### src/rtl/disp_bcd_pkg.sv
// Shared definitions for the sequential BCD segment display path.
// Holds the controller state encoding, the segment constants, and the 0-9
// glyph table used to encode each decimal digit.
// Segment bytes are active low: bit7 = decimal point, bits 6..0 = g..a.
package disp_bcd_pkg;

   typedef enum logic [1:0] {
      IDLE  = 2'd0,
      CONV  = 2'd1,
      SHIFT = 2'd2,
      LATCH = 2'd3
   } dispState_t;

   localparam logic [7:0] SEG_BLANK = 8'hFF;
   localparam logic [6:0] SEG_DASH  = 7'h3F;

   // Glyph table for decimal digits, g..a active low. Codes 10-15 cannot come
   // out of the double-dabble register, so they fall back to an unlit digit.
   function automatic logic [6:0] seg7Glyph(input logic [3:0] nibble);
      logic [6:0] glyph;
      case (nibble)
         4'd0:    glyph = 7'h40;
         4'd1:    glyph = 7'h79;
         4'd2:    glyph = 7'h24;
         4'd3:    glyph = 7'h30;
         4'd4:    glyph = 7'h19;
         4'd5:    glyph = 7'h12;
         4'd6:    glyph = 7'h02;
         4'd7:    glyph = 7'h78;
         4'd8:    glyph = 7'h00;
         4'd9:    glyph = 7'h10;
         default: glyph = SEG_BLANK[6:0];
      endcase
      return glyph;
   endfunction

endpackage

### src/rtl/bcd_to_seg7.sv
// Combinational encoder from a single BCD nibble plus its decimal-point flag
// to the active-low 7-segment byte placed on the display shift chain.
// Ports:
//   nibble_i  [3:0]  BCD digit value 0-9
//   dp_i             decimal point enable (1 = point lit)
//   seg_o     [7:0]  {dp, g..a}, active low
module bcd_to_seg7
   import disp_bcd_pkg::*;
(
   input  logic [3:0] nibble_i,
   input  logic       dp_i,
   output logic [7:0] seg_o
);

   // The point segment is active low like the others, so an enabled point clears bit7.
   assign seg_o = {~dp_i, seg7Glyph(nibble_i)};

endmodule

### src/rtl/disp_bcd_seq.sv
// Sequential binary-to-display path for the shift-register LED board.
// A value latched on an accepted load is converted to BCD by double dabble,
// one input bit per clock, then every digit is encoded to 7-segment form and
// the whole frame is shifted out MSB first on the 4-wire segment bus, ending
// with a one-cycle output-latch strobe.
// Optional build macro: DISP_BCD_LZ_BLANK_EN blanks leading-zero digits.
// Ports:
//   clk, rst_n           system clock, asynchronous active-low reset
//   load                 start request, accepted only while busy is low
//   bin   [BIN_BITS-1:0] unsigned value captured on accepted load
//   point [DIGITS-1:0]   per-digit decimal point enables captured on load
//   busy                 conversion/shift in progress
//   done                 one-cycle pulse as the frame is latched
//   ovf                  value did not fit in DIGITS decimal digits
//   seg_clk, seg_do      serial shift clock and data
//   seg_pen              output-latch enable, low while shifting
//   seg_clr              shift-register clear, active low
module disp_bcd_seq
   import disp_bcd_pkg::*;
#(
   parameter int BIN_BITS = 32,
   parameter int DIGITS   = 8,
   parameter int CLK_DIV  = 4
) (
   input  logic                clk,
   input  logic                rst_n,
   input  logic                load,
   input  logic [BIN_BITS-1:0] bin,
   input  logic [DIGITS-1:0]   point,
   output logic                busy,
   output logic                done,
   output logic                ovf,
   output logic                seg_clk,
   output logic                seg_do,
   output logic                seg_pen,
   output logic                seg_clr
);

   localparam int BW = DIGITS * 4;
   localparam int FW = DIGITS * 8;
   localparam int CW = $clog2(BIN_BITS);
   localparam int IW = $clog2(FW);
   localparam int DW = $clog2(2 * CLK_DIV);

   localparam logic [CW-1:0] CONV_LAST = CW'(BIN_BITS - 1);
   localparam logic [IW-1:0] BIT_LAST  = IW'(FW - 1);
   localparam logic [DW-1:0] DIV_HALF  = DW'(CLK_DIV);
   localparam logic [DW-1:0] DIV_LAST  = DW'(2 * CLK_DIV - 1);

   dispState_t          state_q, state_d;
   logic [CW-1:0]       convCnt_q, convCnt_d;
   logic [IW-1:0]       bitIdx_q, bitIdx_d;
   logic [DW-1:0]       divCnt_q, divCnt_d;
   logic [BW-1:0]       bcd_q, bcd_d;
   logic [BIN_BITS-1:0] binSh_q, binSh_d;
   logic [DIGITS-1:0]   point_q, point_d;
   logic                ovf_q, ovf_d;
   logic                clr_q;

   logic [BW-1:0]       bcdAdj;
   logic [FW-1:0]       digitSeg;
   logic [FW-1:0]       frame;
   logic                accept;

   // Add-3 correction: any nibble of 5 or more would exceed 9 after the
   // doubling shift, so it is pre-biased to carry into the next digit.
   always_comb begin
      bcdAdj = bcd_q;
      for (int i = 0; i < DIGITS; i++) begin
         if (bcd_q[i*4 +: 4] >= 4'd5) begin
            bcdAdj[i*4 +: 4] = bcd_q[i*4 +: 4] + 4'd3;
         end
      end
   end

   // One encoder per digit; digit 0 is the least significant and sits in the low byte.
   for (genvar g = 0; g < DIGITS; g++) begin : gen_seg
      bcd_to_seg7 u_seg (
         .nibble_i (bcd_q[g*4 +: 4]),
         .dp_i     (point_q[g]),
         .seg_o    (digitSeg[g*8 +: 8])
      );
   end

   // Frame assembly. Overflow replaces every digit with a dash; otherwise the
   // encoded digits go out as-is, or with leading zeros blanked when enabled.
   // Digit 0 is never blanked so zero still reads as '0'.
   always_comb begin
`ifdef DISP_BCD_LZ_BLANK_EN
      logic seenNz;
      seenNz = 1'b0;
`endif
      frame = '0;
      for (int i = DIGITS - 1; i >= 0; i--) begin
         if (ovf_q) begin
            frame[i*8 +: 8] = {~point_q[i], SEG_DASH};
         end else begin
            frame[i*8 +: 8] = digitSeg[i*8 +: 8];
`ifdef DISP_BCD_LZ_BLANK_EN
            if (bcd_q[i*4 +: 4] != 4'd0) begin
               seenNz = 1'b1;
            end else if (!seenNz && (i != 0)) begin
               frame[i*8 +: 8] = {~point_q[i], SEG_BLANK[6:0]};
            end
`endif
         end
      end
   end

   // Load is honoured whenever busy is low, which includes the latch cycle,
   // so back-to-back frames need no idle gap.
   assign accept = load && ((state_q == IDLE) || (state_q == LATCH));

   // Next-state and bus outputs. Outputs are decoded from registered state so
   // an asynchronous reset drives the bus to its idle levels immediately.
   always_comb begin
      state_d   = state_q;
      convCnt_d = convCnt_q;
      bitIdx_d  = bitIdx_q;
      divCnt_d  = divCnt_q;
      bcd_d     = bcd_q;
      binSh_d   = binSh_q;
      point_d   = point_q;
      ovf_d     = ovf_q;
      busy      = 1'b0;
      done      = 1'b0;
      seg_clk   = 1'b0;
      seg_do    = 1'b0;
      seg_pen   = 1'b1;

      case (state_q)
         IDLE: begin
         end
         CONV: begin
            busy    = 1'b1;
            bcd_d   = {bcdAdj[BW-2:0], binSh_q[BIN_BITS-1]};
            binSh_d = {binSh_q[BIN_BITS-2:0], 1'b0};
            if (bcdAdj[BW-1]) begin
               ovf_d = 1'b1;
            end
            convCnt_d = convCnt_q + 1'b1;
            if (convCnt_q == CONV_LAST) begin
               state_d  = SHIFT;
               bitIdx_d = BIT_LAST;
               divCnt_d = '0;
            end
         end
         SHIFT: begin
            busy     = 1'b1;
            seg_pen  = 1'b0;
            seg_clk  = (divCnt_q >= DIV_HALF);
            seg_do   = frame[bitIdx_q];
            divCnt_d = divCnt_q + 1'b1;
            if (divCnt_q == DIV_LAST) begin
               divCnt_d = '0;
               if (bitIdx_q == '0) begin
                  state_d = LATCH;
               end else begin
                  bitIdx_d = bitIdx_q - 1'b1;
               end
            end
         end
         LATCH: begin
            done    = 1'b1;
            state_d = IDLE;
         end
         default: begin
            state_d = IDLE;
         end
      endcase

      if (accept) begin
         state_d   = CONV;
         convCnt_d = '0;
         bcd_d     = '0;
         binSh_d   = bin;
         point_d   = point;
         ovf_d     = 1'b0;
      end
   end

   assign ovf     = ovf_q;
   assign seg_clr = clr_q;

   // State and datapath registers. The clear line is held low only while in
   // reset and releases on the first clock after reset goes away.
   always_ff @(posedge clk or negedge rst_n) begin
      if (!rst_n) begin
         state_q   <= IDLE;
         convCnt_q <= '0;
         bitIdx_q  <= '0;
         divCnt_q  <= '0;
         bcd_q     <= '0;
         binSh_q   <= '0;
         point_q   <= '0;
         ovf_q     <= 1'b0;
         clr_q     <= 1'b0;
      end else begin
         state_q   <= state_d;
         convCnt_q <= convCnt_d;
         bitIdx_q  <= bitIdx_d;
         divCnt_q  <= divCnt_d;
         bcd_q     <= bcd_d;
         binSh_q   <= binSh_d;
         point_q   <= point_d;
         ovf_q     <= ovf_d;
         clr_q     <= 1'b1;
      end
   end

endmodule

### config.mk
export PLATFORM = asap7
export DESIGN_NAME = disp_bcd_seq
export DESIGN_NICKNAME = d
export VERILOG_FILES = /design/src/rtl/disp_bcd_pkg.sv /design/src/rtl/bcd_to_seg7.sv /design/src/rtl/disp_bcd_seq.sv
export SDC_FILE = /design/constraint.sdc
export NUM_CORES = 1
export LEC_CHECK = 0
export BUFFER_PORTS_ARGS = -buffer_cell BUFx2_ASAP7_75t_R
export CAP_MARGIN = 5
export CORE_MARGIN = 2
export CORE_UTILIZATION = 25
export CORNER = BC
export CTS_BUF_LIST = BUFx2_ASAP7_75t_R
export DETAILED_ROUTE_END_ITERATION = 10
export PLACE_DENSITY_LB_ADDON = 0.1
export SYNTH_ARGS = -nofsm -noshare
export SYNTH_HDL_FRONTEND = slang
export SYNTH_SLANG_ARGS = --single-unit
### constraint.sdc
# times in ps, capacitances in fF
create_clock -name clk -period 320 [get_ports clk]
set_clock_uncertainty 20 [all_clocks]
set_input_delay 96 -clock clk [delete_from_list [all_inputs] [get_ports clk]]
set_output_delay 96 -clock clk [all_outputs]
set_load 0.5 [all_outputs]
# [Yosys cells after proc, flatten, opt, wreduce, memory -nomap -nowiden]
# Memories as Yosys holds them, arrays and structs flattened.
# Index checks and enable logic that the tools add are counted.
[word_totals] in_bits=43 memories=8 romBits=896 reg_bits=90 output_inout_bits=7
[mem_list] name="(no name shown)" words=16 word_bits=7 read_ports=1 rd_ports_with_merged_regs=0 wr=0 line="disp_bcd_pkg.sv:21" rtl="case (nibble)"
[mem_list] name="(no name shown)" words=16 word_bits=7 read_ports=1 rd_ports_with_merged_regs=0 wr=0 line="disp_bcd_pkg.sv:21"
[mem_list] name="(no name shown)" words=16 word_bits=7 read_ports=1 rd_ports_with_merged_regs=0 wr=0 line="disp_bcd_pkg.sv:21"
[mem_list] name="(no name shown)" words=16 word_bits=7 read_ports=1 rd_ports_with_merged_regs=0 wr=0 line="disp_bcd_pkg.sv:21"
[mem_list] name="(no name shown)" words=16 word_bits=7 read_ports=1 rd_ports_with_merged_regs=0 wr=0 line="disp_bcd_pkg.sv:21"
[mem_list] name="(no name shown)" words=16 word_bits=7 read_ports=1 rd_ports_with_merged_regs=0 wr=0 line="disp_bcd_pkg.sv:21"
[mem_list] name="2 more memories"
[classes] eq_ne=11 muxes=44 add_sub_neg=11 order_cmp=10 reduce_logical=13 n_bitwise=8
[op_table] operator="32-bit two-way mux" count=4
[op_table] operator="7-bit two-way mux" count=8
[op_table] operator="4-bit by 2-bit adder with 4-bit output (second input constant)" count=8
[op_table] operator="4-bit by 3-bit greater-or-equal comparator with 1-bit output (second input constant)" count=8
[op_table] operator="4-bit two-way mux" count=8
[op_table] operator="6-bit two-way mux" count=3
[op_table] operator="6-bit case mux with 2 select lines" count=1
[op_table] operator="5-bit two-way mux" count=2
[op_table] operator="1-bit two-way mux" count=9
[op_table] operator="3-bit != test (second input constant)" count=3
[op_table] operator="2-bit two-way mux" count=4
[op_table] operator="1-bit inverter" count=8
[op_table] operator="4-bit AND reduction" count=2
[op_table] operator="6-bit by 7-bit < comparator with 1-bit output (second input constant)" count=1
[op_table] operator="1-bit binary-select mux with 6-bit select" count=1
[op_table] operator="6-bit logical NOT" count=1
[op_table] operator="3-bit two-way mux" count=2
[op_table] operator="2-bit != test (second input constant)" count=3
[op_table] operator="2-bit case mux with 3 select lines" count=1
[op_table] operator="3-bit case mux with 2 select lines" count=1
[op_table] operator="2-bit nonzero test" count=3
[op_table] operator="6-bit by 1-bit subtractor with 6-bit output (second input constant)" count=1
[op_table] operator="5-bit by 1-bit adder with 5-bit output (second input constant)" count=1
[op_table] operator="5-bit == test (second input constant)" count=1
[op_table] operator="other kinds (11)" count=13

# [Depth between registers and ports, before layout]
# Gate-level depths: netlist (run 1).
[depth] ltp_word=5 mapped_depth=9 depth_no_buf=8

# [Cells and area by module]
# A second synthesis (run 1) with hierarchy kept.
[unflattened] cells_unflattened=834 area_unflattened_um2=101.287
[modules_own_cells] mod="disp_bcd_seq" n_inst=1 cells_per_inst=628 seq_area_each_um2=34.117 area_each_um2=81.444
[modules_own_cells] mod="bcd_to_seg7 at gen_seg[4].u_seg ..." n_inst=4 cells_per_inst=26 seq_area_each_um2=0.000 area_each_um2=2.289
[modules_own_cells] mod="bcd_to_seg7 at gen_seg[0].u_seg ..." n_inst=2 cells_per_inst=26 seq_area_each_um2=0.000 area_each_um2=2.858
[modules_own_cells] mod="bcd_to_seg7 at gen_seg[1].u_seg" n_inst=1 cells_per_inst=26 seq_area_each_um2=0.000 area_each_um2=2.829
[modules_own_cells] mod="bcd_to_seg7 at gen_seg[3].u_seg" n_inst=1 cells_per_inst=24 seq_area_each_um2=0.000 area_each_um2=2.143

# [Least setup slack after synthesis (run 1)]
# OpenSTA, ideal clock, no wires.
[synth_timing] path_kind="register to output" start="reg ovf_q (netlist: ovf)" end="out seg_do" path_buffers=2 path_slack_ps=-3.3 arrival_ps=207.3 path_stages_with_launch=9 cell_sequence="DFFASRHQNx1 > BUFx2 > AND2x2 > BUFx2 > OA211x2 > OR4x1 > OA211x2 > OA31x2 > OAI22x1"
[synth_between] elab_chain_cells=4 elab_cells_between_ends=11 classes_between="mux (11)"
[synth_lines] element="start, declared" line="disp_bcd_seq.sv:57" rtl="logic ovf_q, ovf_d;"
[synth_lines] element="start signal, assigned" line="disp_bcd_seq.sv:206" rtl="ovf_q <= ovf_d;"
[synth_lines] element="7-bit two-way mux" line="disp_bcd_seq.sv:95" rtl="if (ovf_q) begin"
[synth_lines] element="1-bit binary-select mux with 6-bit select *" line="disp_bcd_seq.sv:152" rtl="seg_do = frame[bitIdx_q];"
[synth_lines] element="1-bit two-way mux (implied by the code) *" line="disp_bcd_seq.sv:152"
[synth_lines] element="1-bit two-way mux *" line="disp_bcd_seq.sv:131" rtl="case (state_q)"
[synth_lines] element="end, declared" line="disp_bcd_seq.sv:34" rtl="output logic seg_do,"
# Every way passes the cells marked *; elsewhere a longest branch is shown, timed or not. The select of a mux whose other input is x is not followed.

# [Worst setup path in the final report (run 1)]
[layout_timing] start="reg bitIdx_q[0]" end="out seg_do"
[layout_between] elab_chain_cells=3
[layout_lines] element="start, declared" line="disp_bcd_seq.sv:52" rtl="logic [IW-1:0] bitIdx_q, bitIdx_d;"
[layout_lines] element="start signal, assigned" line="disp_bcd_seq.sv:201" rtl="bitIdx_q <= bitIdx_d;"
[layout_lines] element="1-bit binary-select mux with 6-bit select" line="disp_bcd_seq.sv:152"
[layout_lines] element="1-bit two-way mux (implied by the code)" line="disp_bcd_seq.sv:152"
[layout_lines] element="1-bit two-way mux" line="disp_bcd_seq.sv:131"
# Every way passes these cells. The select of a mux whose other input is x is not followed.

==> results of run 1 <==
[what timing repair did]
| item | CTS | global route |
|---|---|---|
| setup buffers | 11 | 6 |
| pin swaps | 11 | 5 |
| gates cloned | 1 | 0 |
| gates resized for setup | 15 | 6 |
| endpoints found under the setup margin | 3 | 4 |
[cells in the final DEF (no fill, tap or decap), drive strengths merged, types with 11 or more instances in the layout]
master | synthesis | final
AND4 | 11 | 11
OA21 | 33 | 33
OAI21 | 28 | 28
OR3 | 39 | 39
XNOR2 | 16 | 16
BUF | 73 | 212
AND2 | 17 | 17
AO32 | 47 | 47
TIEHI | 1 | 91
OR4 | 12 | 12
AO21 | 110 | 110
NAND2 | 28 | 28
NOR2 | 32 | 32
OR2 | 13 | 13
OA211 | 38 | 38
AND3 | 29 | 29
DFFASRHQN | 90 | 90
INV | 87 | 92
[worst max path at each step]
stage | startpoint | end
finish | bitIdx_q[0] | seg_do
CTS | bitIdx_q[0] | seg_do
detailed placement | bitIdx_q[0] | seg_do
global placement | bitIdx_q[0] | seg_do
global route | bitIdx_q[0] | seg_do
floorplan | ovf | seg_do
[routing by layer]
layer	track usage (%)	vias up
M1	-	3054
M2	13.5	4580
M3	11.4	300
M4	1.69	45
M5	1.14	0
M6	0	0
M7	0	-
[state kept, by name, indices dropped and copies added (netlist names)]
| register | count |
|---|---|
| binSh_q | 32 |
| state_q | 2 |
| seg_clr | 1 |
| bitIdx_q | 6 |
| ovf | 1 |
| divCnt_q | 3 |
| point_q | 8 |
| bcd_q | 32 |
| convCnt_q | 5 |
[worst max-delay path, stage by stage, from the launching register on]
cell and delay, ps:
DFFASRHQNx1 52, BUFx3 23, BUFx6f 17, BUFx6f 16, NOR2x1 8, AOI221x1 11, OR3x1 22, AO32x1 24
AO31x2 15, OA22x2 19, OAI22x1 10, BUFx3 14
[stage by stage]
step           std cells  setup WS, ps  total power (W)  instance area [um^2]  TNS (ps)
6_report            1131         -86.9          0.00341                   119     -86.9
3_3_place_gp        1097         -24.7          0.00315                   116     -24.7
2_1_floorplan        841         0.552          0.00258                   100         0
3_5_place_dp        1097         -25.9          0.00314                   116     -25.9
4_1_cts             1125         -93.2          0.00343                   119     -93.2
5_1_grt             1131          -102          0.00356                   119      -102
[final cells by class]
type	count	area, um^2	share of cell area, %
inverter	87	3.95	3.31
multi-input combinational	500	52.6	44.0
tie	91	3.98	3.33
clock buffer	9	0.656	0.550
timing repair buffer	203	18.8	15.7
clock inverter	7	1.14	0.952
sequential	90	34.1	28.6
tap	144	4.20	3.52
[logic make-up after synthesis]
family | synth area share [%]
flops | 35.5
simple gates | 18.8
buf+inv | 9.74
xor+xnor | 4.00
compound gates | 31.9
other cells | 0.0455
[power by group through the flow]
stage	logic [W]	registers, W	clock network [W]
floorplan	0.00178	0.000797	0
global route	0.00248	0.000816	0.000260
global placement	0.00233	0.000822	0
CTS	0.00238	0.000805	0.000245
detailed placement	0.00232	0.000821	0
finish	0.00237	0.000802	0.000235
==> results.json, run 1 <==
{
  "rrSetupSlack_ps": 43,
  "dr.pass1.iters": 4,
  "max-vdd-ir-drop_uv": 4250,
  "min_period_ps": 407,
  "htreeDepth": 3,
  "clkLatencyLatePin_ps": 57,
  "vias": 7979,
  "violations": "negative setup slack",
  "routed.top_layer": "M5",
  "setup_violations": 1,
  "yosys_warnings": 1,
  "io_pins": 50,
  "cts_sinks": 90,
  "synthTopCellsByArea": "DFFASRHQNx1 35%, AO21x1 9.9%, AO32x1 5.7%",
  "crit_fanout": 7,
  "status": "finished, violations left",
  "hpwl_mm": 1.89,
  "fin_crit_sh_pct": 127,
  "holdWs_ps": 18.8,
  "gp_congestion": 0.555,
  "maxSlewHeadroom_pct": 64.5,
  "startpoint_type": "flop",
  "grt_pass1_vias": 7149,
  "p_switching_w": 0.00140,
  "fin_nets": 1025,
  "ys_seq_area_share_pct": 35.5,
  "routed-wl-m3_mm": 1.31,
  "p_per_area_nw_per_um2": 28600,
  "final_core_utilization_pct": 31.4,
  "p_leak_nw": 66.5,
  "tightest_slew_ps": 113,
  "rr_startpoint": "state_q[1]",
  "avgViaCountPerCell": 7.05,
  "synth.cell_area_um2": 96.1,
  "hold_class": "in2async",
  "core_um2": 380,
  "drive_gt1_share_pct": 36.7,
  "synthTopCellsByCount": "109 x AO21x1, 90 x DFFASRHQNx1, 86 x INVx1",
  "postCtsHoldBufs": 0,
  "portBuffers": 49,
  "cap_violations": 0,
  "overflow": 0,
  "ctsLongestPathBuffers": 2,
  "worst_r2r_path_depth": 9,
  "cp.required_ps": 204,
  "intPower_w": 0.00201,
  "rsz0062_at_grt": "yes",
  "grtUsageTotal_pct": 5.72,
  "cp.arrival_ps": 291,
  "fillCellCount": 1869,
  "yosysMostFrequentCell": "AO21x1",
  "wl_m2_mm": 1.16,
  "cts_root_buf": "BUFx2",
  "power.share.clock_pct": 6.9,
  "postRouteWirelength_mm": 2.68,
  "netSwitchingFraction_pct": 41.0,
  "post_drt_wl_per_cell_um": 2.37,
  "die_area_um2": 557,
  "drc": 0,
  "fp.dieW_um": 23.6,
  "synth_ff_type": "DFFASRHQNx1",
  "cts_buffers": 9,
  "p_seq_share_pct": 23.5,
  "area_growth_pct": 24.2,
  "combPwrFrac_pct": 69.6,
  "clk_pin_slew_ps": 38,
  "synth.distinct_cells": 40,
  "initial_core_util_pct": 25.3,
  "ys_ff_latch": 90,
  "reg2reg_to": "bcd_q[27]",
  "ant_nets": 0,
  "endpoint_kind": "primary output",
  "drv_slew": 0,
  "synthCells": 751,
  "finalHoldViolations": 0,
  "max_freq_mhz": 2460,
  "grt_start_max_net_pins": 59,
  "m4_wirelength_um": 140,
  "syn_avg_cell_area_um2": 0.128,
  "rows": 72,
  "cts_tree": "built",
  "fin_ws_ps": -86.9,
  "synth.top_cell.area_share_pct": 35.5,
  "critPathKind": "reg2out",
  "die_y_um": 23.6,
  "synth_top_area_cell": "DFFASRHQNx1",
  "async_reset_ff_share_pct": 100,
  "diodes": 0,
  "grt_pass1_wl_mm": 4.05,
  "dr.first_iter.drc_count": 179
}
No activity file was read; power rests on OpenSTA's default activity.
==> run 2: changes to the inputs <==
- ABC_AREA: unset -> 1
==> results.json, run 2 <==
{
  "status": "finished, violations left",
  "violations": "negative setup slack",
  "rrSetupSlack_ps": 48,
  "io_pins": 50,
  "cts_sinks": 90,
  "max-vdd-ir-drop_uv": 5920,
  "avgViaCountPerCell": 6.75,
  "design_area_um2": 116,
  "p_switching_w": 0.00150,
  "cp.required_ps": 204,
  "intPower_w": 0.00154,
  "drive_gt1_share_pct": 24.6,
  "reg2reg_to": "bitIdx_q[5]",
  "fin_crit_sh_pct": 119,
  "cts_tree": "built",
  "synthCells": 779,
  "rr_startpoint": "bitIdx_q[1]",
  "hold_class": "reg2reg",
  "endpoint_kind": "primary output",
  "hp-start": "divCnt_q[2]",
  "cap_violations": 0,
  "grt_pass1_vias": 6866,
  "p_per_area_nw_per_um2": 26200,
  "p_seq_share_pct": 23.6,
  "combPwrFrac_pct": 68.8,
  "postRouteWirelength_mm": 2.62,
  "power.share.clock_pct": 7.5,
  "cts_root_buf": "BUFx2",
  "die_area_um2": 567,
  "die_y_um": 23.8,
  "ys_seq_area_share_pct": 34.7,
  "synth_ff_type": "DFFASRHQNx1",
  "syn_avg_cell_area_um2": 0.126,
  "core_um2": 384,
  "ff_latch_area_um2": 34.1,
  "startpoint_type": "flop",
  "grtUsageTotal_pct": 5.57,
  "dr.first_iter.drc_count": 184,
  "grt_start_max_net_pins": 35,
  "critPathKind": "reg2out",
  "async_reset_ff_share_pct": 100,
  "fillCellCount": 1883,
  "routed-wl-m3_mm": 1.30,
  "synthTopCellsByCount": "102 x INVx1, 90 x DFFASRHQNx1, 86 x NAND2x1",
  "ant_nets": 0,
  "netSwitchingFraction_pct": 49.3,
  "gp_congestion": 0.555,
  "fin_nets": 1006,
  "min_period_ps": 380,
  "fp.dieW_um": 23.8,
  "hpwl_mm": 1.96,
  "setup_violations": 1,
  "hold_depth": 1,
  "yosysMostFrequentCell": "INVx1",
  "htreeDepth": 3,
  "yosys_warnings": 1,
  "initial_core_util_pct": 25.6,
  "cts_buffers": 9,
  "rows": 72,
  "multi_input_area_um2": 54.7,
  "post_drt_wl_per_cell_um": 2.36,
  "min_to": "divCnt_q[2]",
  "area_growth_pct": 18.1,
  "rsz0062_at_grt": "yes",
  "fin_ws_ps": -59.5,
  "p_leak_nw": 61.4,
  "cp.arrival_ps": 264,
  "synthTopCellsByArea": "DFFASRHQNx1 35%, OAI21x1 8.0%, NAND2x1 7.7%",
  "drv_slew": 0,
  "ctsLongestPathBuffers": 2,
  "drc": 0,
  "tightest_slew_ps": 106,
  "portBuffers": 49,
  "clkLatencyLatePin_ps": 57,
  "grt_pass1_wl_mm": 3.91,
  "ys_ff_latch": 90,
  "m4_wirelength_um": 178,
  "diodes": 0,
  "mostFrequentLayoutCell": "INVx1",
  "place_area_um2": 112,
  "dp_cells": 1077,
  "finalHoldViolations": 0,
  "vias": 7504,
  "max_freq_mhz": 2630,
  "top_regs": "bcd_q: 32 flops, binSh_q: 32 flops, point_q: 8 flops",
  "maxSlewHeadroom_pct": 66.7,
  "overflow": 0,
  "crit_fanout": 7,
  "synth.cell_area_um2": 98.2,
  "final_cell_mix": "101 x INVx1, 91 x TIEHIx1, 90 x DFFASRHQNx1",
  "wl_m2_mm": 1.10,
  "clk_pin_slew_ps": 39,
  "synth.top_cell.area_share_pct": 34.7,
  "synth_top_area_cell": "DFFASRHQNx1",
  "stdcell_count": 1111,
  "synth.distinct_cells": 35,
  "worst_r2r_path_depth": 11,
  "dr.pass1.iters": 4
}
run 2: metal layers:
| layer | track usage (%) | up-vias | part of all wire, % |
|---|---|---|---|
| M2 | 12.7 | 4314 | 42 |
| M4 | 1.95 | 38 | 6.8 |
| M6 | 0 | 0 | 0 |
| M7 | 0 | - | 0 |
| M1 | - | 2887 | - |
| M3 | 11.2 | 265 | 50 |
| M5 | 1.12 | 0 | 1.8 |
run 2: timing repair:
action | in CTS | in global routing
setup buffers | 11 | 7
pin swaps | 6 | 16
gates cloned | 1 | 0
endpoints found under the setup margin | 3 | 3
gates resized for setup | 5 | 3
hold buffers | 0 | 0
endpoints found under the hold margin | 0 | 0
run 2: layout make-up:
cell class,count,share of cell area [%]
Tap cell,144,3.62
Clock buffer,9,0.566
Timing Repair Buffer,139,10.7
Tie cell,91,3.43
Clock inverter,6,0.679
Inverter,112,4.45
Multi-Input combinational cell,520,47.2
Sequential cell,90,29.4
run 2: power groups by stage:
stage	Combinational (W)	Clock (W)	Sequential (W)
finish	0.00209	0.000228	0.000718
global route	0.00220	0.000252	0.000729
CTS	0.00208	0.000240	0.000726
detailed placement	0.00201	0	0.000743
global placement	0.00202	0	0.000744
floorplan	0.00169	0	0.000686
run 2: logic make-up (layout without fill, tap and decap cells):
| family | count (synthesis) | in the layout | share of synthesized area (%) |
|---|---|---|---|
| and+or+nand+nor | 259 | 260 | 24.3 |
| DFF | 90 | 90 | 34.7 |
| other | 1 | 91 | 0.0445 |
| buffers and inverters | 169 | 266 | 9.68 |
| AOI/OAI and AO/OA | 246 | 246 | 28.9 |
| xor gates and xnor gates | 14 | 14 | 2.29 |
run 2: critical path: stages, from the launching register on:
cell and delay (ps):
DFFASRHQNx1 51, BUFx6f 19, NAND2x2 16, BUFx6f 20, NOR2x1 9, OAI21x1 10, OAI21x1 10, NOR2x1 10
OAI21x1 12, NOR2x1 11, NOR2x1 9, NOR2x1 11, BUFx3 14
run 2: worst max-delay path by stage:
stage,startpoint,to,slack [ps],depth (start not counted)
floorplan,bitIdx_q[0],seg_do,11,11
global placement,bitIdx_q[0],seg_do,-1,11
detailed placement,bitIdx_q[0],seg_do,-2,11
CTS,bitIdx_q[1],seg_do,-65,12
global route,bcd_q[5],seg_do,-77,11
finish,bitIdx_q[1],seg_do,-60,12
run 2: metrics by stage:
stage / hold WS (ps) / power (W) / util, % / setup WS, ps / setup TNS (ps)
after global routing: 11.9 / 0.00318 / 30.2 / -77.1 / -77.1
final: 18.1 / 0.00304 / 30.2 / -59.5 / -59.5
after floorplan: 16.2 / 0.00237 / - / 11.2 / 0
after global placement: 17.8 / 0.00276 / 29.3 / -1.33 / -1.33
after CTS: 14.5 / 0.00304 / 30.0 / -65.3 / -65.3
after detailed placement: 17.8 / 0.00275 / 29.3 / -2.13 / -2.13
==> run 3: changes to the inputs <==
- clock period: 320 -> 471 ps (I/O delays scaled with it)
==> results.json, run 3 (synthesis results as in run 2) <==
{
  "grt_start_max_net_pins": 51,
  "postCtsHoldBufs": 0,
  "cts_sinks": 90,
  "gp_congestion": 0.548,
  "p_leak_nw": 53.1,
  "die_y_um": 23.8,
  "fp.dieW_um": 23.8,
  "clk_pin_slew_ps": 40,
  "cts_buffers": 9,
  "portBuffers": 49,
  "overflow": 0,
  "fin_crit_sh_pct": 95.7,
  "die_area_um2": 567,
  "top_regs": "bcd_q: 32 flops, binSh_q: 32 flops, point_q: 8 flops",
  "cpMostUsedCell": "OAI21x1",
  "drc": 0,
  "slowest_stage": "DFFASRHQNx1",
  "avgViaCountPerCell": 6.99,
  "critPathKind": "reg2out",
  "vias": 7316,
  "setup-tns-final_ps": 0,
  "core_um2": 384,
  "hpwl_mm": 1.86,
  "cts_tree": "built",
  "startpoint_type": "flop",
  "hold_class": "reg2reg",
  "p_per_area_nw_per_um2": 17500,
  "final_core_utilization_pct": 28.6,
  "reg2reg_to": "bcd_q[2]",
  "post_drt_wl_per_cell_um": 2.45,
  "rr_startpoint": "state_q[0]",
  "area_growth_pct": 11.7,
  "cp.required_ps": 310,
  "crit_fanout": 8,
  "fillCellCount": 1921,
  "postRouteWirelength_mm": 2.57,
  "endpoint_kind": "primary output",
  "p_switching_w": 0.000984,
  "dr.first_iter.drc_count": 202,
  "cap_violations": 0,
  "intPower_w": 0.000938,
  "setup_violations": 0,
  "cp-endpoint": "seg_do",
  "rsz0062_at_grt": "no",
  "grt_pass1_vias": 6516,
  "grtUsageTotal_pct": 5.49,
  "rrSetupSlack_ps": 117,
  "fin_nets": 941,
  "grt_pass1_wl_mm": 3.87,
  "combPwrFrac_pct": 64.5,
  "drive_gt1_share_pct": 19.0,
  "mostFrequentLayoutCell": "INVx1",
  "final_cell_mix": "102 x INVx1, 91 x TIEHIx1, 90 x DFFASRHQNx1",
  "cp_slowest_stage_delay_ps": 76,
  "cp.arrival_ps": 289,
  "cts_root_buf": "BUFx2",
  "clkLatencyLatePin_ps": 56,
  "dr.pass1.iters": 4,
  "ant_nets": 0,
  "worst_r2r_path_depth": 8,
  "max_freq_mhz": 2220,
  "tightest_slew_ps": 142,
  "ctsLongestPathBuffers": 2,
  "finalHoldViolations": 0,
  "netSwitchingFraction_pct": 51.2,
  "crit_chain": "NAND2x2 -> NOR3x1 -> AOI21x1 -> OAI21x1 -> OAI21x1 -> AOI21x1 -> OAI21x1 -> NOR2x1 -> NOR2x1 -> BUFx2",
  "max-vdd-ir-drop_uv": 2950,
  "p_seq_share_pct": 27.2,
  "initial_core_util_pct": 25.6,
  "maxSlewHeadroom_pct": 55.7,
  "htreeDepth": 3,
  "status": "finished clean",
  "diodes": 0,
  "io_pins": 50,
  "drv_slew": 0,
  "critical_path.startpoint": "ovf",
  "power.share.clock_pct": 8.3,
  "min_period_ps": 451,
  "rows": 72
}
-- run 3: how the worst min path moves through the flow --
stage,start,to,slack [ps],depth (start not counted)
CTS,divCnt_q[2],divCnt_q[2],18,1
floorplan,divCnt_q[2],divCnt_q[2],16,1
global placement,divCnt_q[2],divCnt_q[2],18,1
finish,divCnt_q[2],divCnt_q[2],18,1
detailed placement,divCnt_q[2],divCnt_q[2],17,1
global route,divCnt_q[2],divCnt_q[2],19,1
-- run 3: per-layer routing --
layer	vias to the layer above	wire (um)	global-route usage, %
M5	0	54	1.35
M3	241	1250	10.7
M6	0	0	0
M2	4278	1140	13.2
M1	2757	-	-
M7	-	0	0
M4	40	132	1.53
-- run 3: repair_timing --
action                     in CTS  in global routing
setup endpoints to repair       0                  1
gates resized for setup         0                  1
setup buffers                   0                  9
-- run 3: critical path, delay by kind of cell, from the launching register on --
kind                   cells  cell delay [ps]
DFF                        1               76
AOI/OAI and AO/OA          5               57
buffers and inverters      1               15
and+or+nand+nor            4               80
-- run 3: per-stage QoR --
| stage | cells | setup slack [ps] | hold WS [ps] | instance area (um^2) | power, W |
|---|---|---|---|---|---|
| floorplan | 869 | 117 | 16.2 | 102 | 0.00161 |
| global placement | 1022 | 73.7 | 17.6 | 107 | 0.00178 |
| detailed placement | 1022 | 72.3 | 17.4 | 107 | 0.00177 |
| CTS | 1038 | 1.10 | 17.9 | 109 | 0.00193 |
| global route | 1047 | 1.65 | 19.4 | 110 | 0.00202 |
| finish | 1047 | 20.3 | 17.5 | 110 | 0.00192 |
-- run 3: cell type report --
cell class	count	area, um^2	share of cell area (%)
Clock buffer	10	0.729	0.665
Multi-Input combinational cell	519	54.5	49.7
Tap cell	144	4.20	3.83
Tie cell	91	3.98	3.63
Sequential cell	90	34.1	31.1
Clock inverter	6	1.01	0.917
Timing Repair Buffer	75	5.99	5.46
Inverter	112	5.15	4.69
-- run 3: power groups by stage --
stage	Clock (W)	Combinational [W]	Sequential [W]
detailed placement	0	0.00123	0.000538
finish	0.000160	0.00124	0.000523
global placement	0	0.00124	0.000540
floorplan	0	0.00115	0.000466
CTS	0.000165	0.00123	0.000531
global route	0.000175	0.00131	0.000532
